`config.mk`:
```
export PLATFORM = ihp-sg13g2
export DESIGN_NAME = ram_read_sequencer
export DESIGN_NICKNAME = d
export VERILOG_FILES = /design/src/rtl/ram_read_sequencer.sv
export SDC_FILE = /design/constraint.sdc
export NUM_CORES = 1
export LEC_CHECK = 0
export BUFFER_PORTS_ARGS = -buffer_cell sg13g2_buf_1
export CAP_MARGIN = 20
export CORE_MARGIN = 18
export CORE_UTILIZATION = 40
export DETAILED_ROUTE_END_ITERATION = 10
export GPL_TIMING_DRIVEN = 0
export HOLD_SLACK_MARGIN = 0.12
export PLACE_DENSITY = 0.75
export SYNTH_ARGS = -nofsm -noshare
export SYNTH_HDL_FRONTEND = slang
export SYNTH_SLANG_ARGS = --single-unit
export TNS_END_PERCENT = 50
```
`constraint.sdc`:
```
create_clock -name clk -period 1.1 [get_ports clk]
set_clock_uncertainty 0.05 [all_clocks]
set_input_delay 0.055 -clock clk [delete_from_list [all_inputs] [get_ports clk]]
set_output_delay 0.055 -clock clk [all_outputs]
set_load 0.02 [all_outputs]
```
`src/rtl/ram_read_sequencer.sv`:
```
// ram_read_sequencer: decodes memory-read slots from I/T/D and runs a wait-stated RAM read,
// stalling the SC until the word is on the bus. Define RAM_READ_PARITY_EN for read parity checking.
//
// state   | meaning
// IDLE    | waiting for a read slot; a clean request is accepted on the next edge
// WAIT    | RAM access in progress, ram_rd_en high, cnt counts down the wait states
// DONE    | captured word presented to the common bus for one cycle
module ram_read_sequencer #(
  parameter int ADDR_W       = 12,
  parameter int DATA_W       = 16,
  parameter int READ_LATENCY = 2
) (
  input  logic              clk,
  input  logic              rst_n,
  input  logic              I,
  input  logic [7:0]        T,
  input  logic [7:0]        D,
  input  logic [ADDR_W-1:0] ar_addr,
  input  logic              wr_strobe,
  input  logic [DATA_W-1:0] ram_rdata,
`ifdef RAM_READ_PARITY_EN
  input  logic              ram_rpar,
  output logic              rd_par_err,
`endif
  output logic              ram_rd_en,
  output logic [ADDR_W-1:0] ram_addr,
  output logic [DATA_W-1:0] bus_data,
  output logic              bus_sel_mem,
  output logic              rd_done,
  output logic              sc_stall,
  output logic              rd_conflict
);

  if ((READ_LATENCY < 1) || (READ_LATENCY > 15)) begin : g_bad_latency
    $error("ram_read_sequencer: READ_LATENCY must be in 1..15");
  end

  typedef enum logic [1:0] {
    ST_IDLE = 2'd0,
    ST_WAIT = 2'd1,
    ST_DONE = 2'd2
  } state_t;

  localparam logic [3:0] LAT = 4'(READ_LATENCY);

  state_t      state, state_nxt;
  logic [3:0]  cnt;
  logic        req;
  logic        start;
  logic        rd_en_q;
  logic        unused_decode;

  assign req = T[1] | (~D[7] & I & T[3]) | (D[6] & T[4]) | ((D[0] | D[1] | D[2]) & T[4]);
  assign start = (state == ST_IDLE) & req & ~wr_strobe;
  assign unused_decode = &{1'b0, T[0], T[2], T[7:5], D[5:3]};

  always_ff @(posedge clk or negedge rst_n) begin
    if (!rst_n) state <= ST_IDLE;
    else        state <= state_nxt;
  end

  always_comb begin
    state_nxt = state;
    case (state)
      ST_IDLE: if (start) state_nxt = ST_WAIT;
      ST_WAIT: if (cnt == 4'd1) state_nxt = ST_DONE;
      ST_DONE: state_nxt = ST_IDLE;
      default: state_nxt = ST_IDLE;
    endcase
  end

  // Address is latched only on acceptance, so AR may move freely while the read is in flight.
  always_ff @(posedge clk or negedge rst_n) begin
    if (!rst_n) begin
      cnt         <= 4'd0;
      ram_addr    <= '0;
      bus_data    <= '0;
      rd_en_q     <= 1'b0;
      rd_conflict <= 1'b0;
    end else begin
      rd_en_q <= (state_nxt == ST_WAIT);
      if (start) begin
        cnt      <= LAT;
        ram_addr <= ar_addr;
      end else if (state == ST_WAIT) begin
        cnt <= cnt - 4'd1;
        if (cnt == 4'd1) bus_data <= ram_rdata;
      end
      if ((state == ST_IDLE) && req && wr_strobe) rd_conflict <= 1'b1;
    end
  end

`ifdef RAM_READ_PARITY_EN
  logic par_err_q;

  always_ff @(posedge clk or negedge rst_n) begin
    if (!rst_n)                                  par_err_q <= 1'b0;
    else if ((state == ST_WAIT) && (cnt == 4'd1)) par_err_q <= ^{ram_rdata, ram_rpar};
  end

  assign rd_par_err = (state == ST_DONE) & par_err_q;
`endif

  always_comb begin
    ram_rd_en   = rd_en_q;
    rd_done     = (state == ST_DONE);
    bus_sel_mem = (state == ST_DONE);
    sc_stall    = start | (state == ST_WAIT);
  end

endmodule

```
==> metrics list, run 1 <==
* Status: complete, no violations
- For this design the total switching power over the nets is 1.25 mW.
- Area of the die: 0.0136 sq mm
- Counting every sink on the clock net gives 35.
- The pre-antenna-repair detailed-routing pass consisted of 4 iterations.
- The tool flagged a number of max-cap violations equal to 0.
- Number of synthesis warnings: 1
* Height of the die: 117 microns
- Tap insertion was completed with 0 tapcells.
- Most frequently used cell type in the post-synthesis netlist: sg13g2_dfrbpq_1
- After the first detailed-routing iteration, the DRC count stood at 55.
- The via count of the first global-routing pass is 1266.
- Overall track demand over capacity in global routing: 5.95%
- Library cell with the largest summed area after synthesis: sg13g2_dfrbpq_1
- Combinational share of power: 32.3%
* Clock Tree Root: sg13g2_buf_4
* Number of nets with antenna violations after detailed routing: 0
- Number of port buffers: 72
- From left edge to right edge, the die measures 117 microns.
- For this configuration, the core starts out at a cell density of 40.8%.
- Dividing the detail-routed wire length by the instance count gives 25.5 microns.
* List of most frequent post-synthesis cells: sg13g2_dfrbpq_1, sg13g2_mux2_1, sg13g2_mux2_2, sg13g2_o21ai_1, sg13g2_xor2_1
- Post-Syn Area per Cell: 27.9 sq um
- Relative slew slack: 90.5%
* Net Count, Synth: 141
- Pwr/cell area: 1250 mW/mm^2
- After filler insertion, the fill cell instance count of the layout stands at 286.
* Number of failing setup endpoints in the final timing report: 0
- Clock tree synthesis inserted a total of 9 buffers.
- TritonCTS clock tree: done
- With fillers left out, the area of the finished cells amounts to 0.00398 sq mm.
- Clock-pin slew on the worst setup and hold paths: 0.04 ns
* Total wirelength of the detailed-routed design: 5.60 mm
- Of the cells placed in the final design, the portion with a size suffix greater than 1 is 12.3%.
* Worst slew pin tran: 0.238 ns
- The number of max-fanout violations in the final report came to 0.
* Clk network pwr share: 12.0%
- Internal Pwr Total: 3.73 mW
- For the worst-skew pair, the clock arrives at the later sink with an insertion delay of 0.22 ns.
- Leakage: 189 nW
- The cell count after synthesis came out at 93.
* Post-synth design cell area: 0.00259 sq mm
* RSZ-0062 raised after global routing: yes
- Post-synth top flop: sg13g2_dfrbpq_1
- Element type at the critical path end: flop
* Count of nets after finishing: 265
* Arr. time, crit path: 1.13 ns
* Antenna diode instance count: 0
- The routed design could run at a clock period as short as 1.07 ns.
- Aggregate global routing overflow: 0
* Final HPWL DP: 4.24 mm
* Area occupied by multi-input gates: 791 sq um
- Maximum clock path buffer count: 2
- The number of antenna violations at the first check in global routing came to 0.
- The max-slew violation count came to 0.
- Routed via count: 1124
* H-tree levels: 3
- STA classifies the critical path startpoint as a flop.
* Worst setup slack after layout: 0.0250 ns
- Num ports: 81
- Sequential area share after synthesis: 66.1%
- From synthesis to final layout, the design area changed by 53.5%.
* IR drop worst, VDD: 13800 uV
- The congestion estimate from routability-driven global placement came to 0.539.
- Total number of placement rows: 21
* Sequential share of power: 55.7%
- The first global-routing pass estimated 8.54 mm of wire.
- Via density per instance: 5.11
- Largest net degree at the start of global routing: 9
* Class of the worst hold path: in -> reg
- The floorplan step defined a core boundary enclosing 0.00636 sq mm.
- The final critical path takes up 97.7% of the cycle.
* Area share of the leading cell type in the synthesized netlist: 66.1%
- At the worst endpoint, the required time is 1.15 ns.
- In this run, distinct cell masters in the synthesized netlist total 22.
* Leading post-synthesis cells by cell area: sg13g2_dfrbpq_1, sg13g2_mux2_1, sg13g2_mux2_2
- Category of the critical setup timing path: reg -> reg
- The total count of hold-check failures in the final report is 0.
- For this run, the top clock speed supported by timing is 0.930 GHz.
- Of the total power, the share spent switching nets is 25.2%.
* Critical Path Fanout Max: 8
- Remaining DRCs: 0
* Post-DP Area: 0.00317 sq mm
* Seq. cell area: 0.00172 sq mm
* #FFs+latches synth: 35
* Minimum setup slack after placement: -0.355 ns
-- stage by stage --
| stage | util (%) | power, mW | TNS, ns | cells | hold WS (ns) |
|---|---|---|---|---|---|
| 2_1_floorplan | - | 3.72 | 0 | 93 | 0.102 |
| 3_3_place_gp | 49.0 | 4.16 | -1.76 | 165 | 0.195 |
| 3_5_place_dp | 49.8 | 4.23 | -5.06 | 172 | 0.198 |
| 4_1_cts | 61.0 | 4.96 | 0 | 217 | 0.148 |
| 5_1_grt | 62.6 | 5.25 | -0.558 | 220 | 0.162 |
| 6_report | 62.6 | 4.99 | 0 | 220 | 0.163 |
-- layout make-up --
| cell class | count | share of cell area [%] |
|---|---|---|
| buffer | 5 | 3.64 |
| clock buffer | 9 | 3.28 |
| clock inverter | 5 | 0.683 |
| inverter | 2 | 0.410 |
| multi-input combinational | 51 | 19.9 |
| sequential | 35 | 43.1 |
| timing repair buffer | 113 | 29.0 |
-- repair_timing --
action,4_1_cts,5_1_grt
setup buffers,1,3
pin swaps,3,2
endpoints found under the setup margin,17,22
hold buffers,30,0
resized for setup,12,7
endpoints found under the hold margin,30,0
-- power groups by stage --
stage | clock, mW | sequential (mW) | combinational, mW
final | 0.596 | 2.78 | 1.61
after global placement | 0 | 2.76 | 1.40
after detailed placement | 0 | 2.78 | 1.45
after global routing | 0.666 | 2.84 | 1.74
after floorplan | 0 | 3.05 | 0.665
after CTS | 0.619 | 2.78 | 1.56
-- cell families (layout without fill, tap and decap cells) --
kind of cell | after synthesis | count (layout) | share of synthesized area [%]
xor+xnor | 3 | 3 | 1.68
simple gates | 15 | 15 | 5.87
compound gates | 5 | 5 | 2.10
buf+inv | 7 | 134 | 4.27
flops | 35 | 35 | 66.1
mux | 28 | 28 | 20.0
-- per-layer routing --
layer | GRT usage, % | routed length (microns) | vias up | part of all wire [%]
Metal5 | 0 | 14 | - | 0.25
Metal4 | 0 | 62 | 2 | 1.1
Metal3 | 9.07 | 2510 | 14 | 45
Metal2 | 15.6 | 3010 | 497 | 54
Metal1 | - | - | 611 | -
-- path summary, 6_finish.rpt --
path                                         startpoint  slack (ns)  depth (start not counted)                        to
worst max-delay path                 cnt[0]$_DFFE_PN0P_        0.03                          7  bus_data[11]$_DFFE_PN0P_
worst min-delay path                               T[1]        0.16                          4   rd_conflict$_DFFE_PN0P_
worst max register to register       cnt[0]$_DFFE_PN0P_        0.03                          7  bus_data[11]$_DFFE_PN0P_
worst min register to register  rd_conflict$_DFFE_PN0P_        0.24                          1   rd_conflict$_DFFE_PN0P_
max in group asynchronous                         rst_n        0.08                          4        state[1]$_DFF_PN0_
min in group asynchronous                         rst_n        0.36                          2   bus_data[5]$_DFFE_PN0P_
-- registers in the layout (all words and copies together), names as in the netlist --
signal	flops
bus_data	16
cnt	4
rd_conflict	1
ram_addr	12
state	2
-- cells in the final DEF, fill, tap and decap left out, types with 3 or more instances in the layout --
master	n
sg13g2_buf_1	81
sg13g2_buf_16	3
sg13g2_buf_4	10
sg13g2_buf_8	3
sg13g2_dfrbpq_1	33
sg13g2_dlygate4sd3_1	30
sg13g2_inv_1	6
sg13g2_mux2_1	22
sg13g2_mux2_2	6
sg13g2_o21ai_1	3
sg13g2_xor2_1	3
-- worst max-delay path, cell delays in order, from the launching register on --
cell	delay, ns
sg13g2_dfrbpq_2	0.20
sg13g2_inv_4	0.03
sg13g2_nor4_2	0.15
sg13g2_nand3b_1	0.14
sg13g2_buf_8	0.11
sg13g2_buf_16	0.07
sg13g2_buf_16	0.07
sg13g2_mux2_1	0.13
Power figures use the tool's default switching activity.
==> run 2, diff against run 1 <==
Settings changed: PLACE_DENSITY 0.75 to 0.72.
Clock period 1.1 ns to 1.3 ns, I/O delays scaled along.
==> run 2 against run 1 <==
  * Hold slack worse by 0.030 ns
  * Worst setup slack better by 0.11 ns
  * Power down 17%
  * Critical path depth up 1
  * Count of clock-buffer cells in the layout unchanged
  * Via count down 2.0%
  * Critical path type is now in -> reg
  * Highest routed layer is now Metal4
==> metrics list, run 2 (synthesis gave the netlist of run 1 again) <==
- More flip-flops sit in one register than any other, and that register is bus_data.
* FF-to-FF End: bus_data[13]$_DFFE_PN0P_
* Arr. time, crit path: 1.22 ns
- Clock Tree Root: sg13g2_buf_4
- Antenna diode instance count: 0
* Via count of the first global-routing pass: 1238
* Max stage delay on crit path: 0.25 ns
- The post-route netlist has 10.1% of its cells at a drive strength greater than 1.
- The total area inside the core boundary comes to 0.00636 sq mm.
* Number of nets with antenna violations after detailed routing: 0
- The routed layout has 1102 vias.
- Hold Path Origin: T[1]
- After detailed routing, the number of remaining DRC violations is 0.
- In this run the critical register-to-register path is launched from cnt[0]$_DFFE_PN0P_.
- Cell repeated most along the worst path: sg13g2_or4_1
* Worst hold path stage count: 4
- Class of the worst hold path: in -> reg
* Number of clock sinks: 35
- Area of the die: 0.0136 sq mm
* Largest net degree at the start of global routing: 9
- Setup slack, reg-to-reg: 0.13 ns
- Measured in cells, the most critical reg-to-reg path has a length of 7.
- Total wirelength of the detailed-routed design: 5.83 mm
* Post-route fraction of the period consumed by the critical path: 89.6%
* Post-detailed-route wirelength per cell: 26.9 microns
- Startpoint type of the worst setup path: input port
* TritonCTS clock tree: done
- Via density per instance: 5.08
- Global routing consumed, over all layers together, 6.22% of the routing resources.
- H-tree levels: 3
- Clock-pin slew was measured on the worst setup and hold paths at 0.04 ns.
- The largest registers in the layout are bus_data x16, ram_addr x12, cnt x4.
- Final HPWL DP: 4.37 mm
- Commonest cells after routing, fill and taps aside: sg13g2_buf_1, sg13g2_dfrbpq_1, sg13g2_dlygate4sd3_1
* Number of max-cap violations: 0
- The total count of hold-check failures in the final report is 0.
- Critical Path Fanout Max: 8
- Category of the critical setup timing path: in -> reg
- Max reg flops: 16
- Leakage: 191 nW
- Maximum clock path buffer count: 2
* Critical-path top delay cell: sg13g2_a221oi_1
- Counting the fill cells in the layout gives 312.
* Status: complete, no violations
- Number of failing setup endpoints in the final timing report: 0
- For the worst setup path, the data required time is 1.35 ns.
* Worst slew pin tran: 0.232 ns
- For this design the ratio of total power to cell area is 1080 mW/mm^2.
- Setup repair after global routing left no endpoint under its margin.
- The signal on the critical path passes through buf_1, or4_1, a221oi_1, or4_1, buf_8, buf_16, buf_2, mux2_1.
- In this run the tool buffered the top-level ports with 72 buffer cells.
- TritonCTS Buffers: 9
- The library cell used most frequently in the layout, excluding fill and tap cells, is sg13g2_buf_1.
- TAP cells: 0
* Area occupied by multi-input gates: 780 sq um
- The worst path in the final design needs a cycle of 1.17 ns, including I/O delays and setup.
- In this run the vertical extent of the chip is 117 microns.
- Seq. cell area: 0.00171 sq mm
- Worst skew pair latency: 0.22 ns
- At the end of the flow, the number of nets in the layout was 262.
- The kind of cell with the highest combined delay along the critical path is simple AND/OR/NAND/NOR gates.
* Aggregate global routing overflow: 0
- Post-DP Area: 0.00318 sq mm
- Iteration-0 DRC Markers: 42
* Number of max-slew violations in the final report: 0
* Total number of placement rows: 21
- The first global-routing pass estimated 8.93 mm of wire.
- Pin placement for this block handled 81 I/O pins.
- Once the floorplan was initialized, standard cells occupied 40.8% of the core.
- DRT Pass-1 Iters: 3
- The congestion estimate from routability-driven global placement came to 0.585.
- Across the VDD grid, the largest voltage drop is 6880 uV.
* Max-fanout violation count: 0
* Fin area: 0.00383 sq mm
- Hold Path End: cnt[0]$_DFFE_PN0P_
- Number of antenna violations at the first check in global routing: 0
* Buffers & Inverters on Critical Path: 4
* Relative slew slack: 90.7%
- From left edge to right edge, the die measures 117 microns.
- Sum of internal, switching and leakage power: 4.13 mW
- Derived from the worst setup path, the maximum achievable clock frequency is 0.858 GHz.
- Area growth from synthesis to layout: 47.8%
- The worst setup path is captured at a flop.
run 2: stage by stage:
stage,utilization [%],cells,hold WS (ns),setup slack (ns),setup TNS (ns)
floorplan,-,93,0.112,0.226,0
global placement,49.0,165,0.206,0.0882,0
detailed placement,49.9,173,0.209,-0.196,-1.82
CTS,60.0,216,0.131,0.0191,0
global route,60.3,217,0.147,0.000420,0
finish,60.3,217,0.134,0.135,0
run 2: worst register-to-register path, stage by stage (launching register included):
cell and delay, ns:
sg13g2_dfrbpq_1 0.20, sg13g2_inv_1 0.07, sg13g2_nor4_2 0.11, sg13g2_nand3b_1 0.11, sg13g2_buf_4 0.12, sg13g2_buf_4 0.09, sg13g2_buf_2 0.13, sg13g2_mux2_1 0.16
run 2: cell type report:
cell class	count	area share, %
Buffer	5	2.74
Clock buffer	9	3.41
Clock inverter	5	0.710
Inverter	2	0.284
Multi-Input combinational cell	51	20.4
Sequential cell	35	44.7
Timing Repair Buffer	110	27.8
run 2: timing repair:
action / in CTS / in global routing
pin swaps: 0 / 2
gates resized for setup: 2 / 2
setup endpoints to repair: 7 / 13
endpoints found under the hold margin: 29 / 0
hold buffers: 29 / 0
setup buffers: 0 / 1
run 2: worst max path at each step:
| stage | cells past startpoint | slack, ns | start | endpoint |
|---|---|---|---|---|
| detailed placement | 8 | -0.20 | D[1] | ram_addr[0]$_DFFE_PN0P_ |
| finish | 8 | 0.13 | D[1] | ram_addr[9]$_DFFE_PN0P_ |
| global placement | 7 | 0.09 | D[1] | ram_addr[8]$_DFFE_PN0P_ |
| global route | 7 | 0.0004 | cnt[0]$_DFFE_PN0P_ | bus_data[13]$_DFFE_PN0P_ |
| CTS | 7 | 0.02 | cnt[0]$_DFFE_PN0P_ | bus_data[13]$_DFFE_PN0P_ |
| floorplan | 6 | 0.23 | cnt[0]$_DFFE_PN0P_ | bus_data[10]$_DFFE_PN0P_ |
run 2: report_power, final:
| group | total (mW) | internal (mW) | switching [mW] |
|---|---|---|---|
| clock | 0.505 | 0.265 | 0.240 |
| sequential | 2.35 | 2.16 | 0.187 |
| combinational | 1.28 | 0.651 | 0.625 |
run 2: layer usage:
layer | up-vias | track usage, % | wire, microns
Metal1 | 600 | - | -
Metal2 | 496 | 15.7 | 3060
Metal3 | 6 | 9.92 | 2740
Metal4 | 0 | 0 | 31
Metal5 | - | 0 | 0
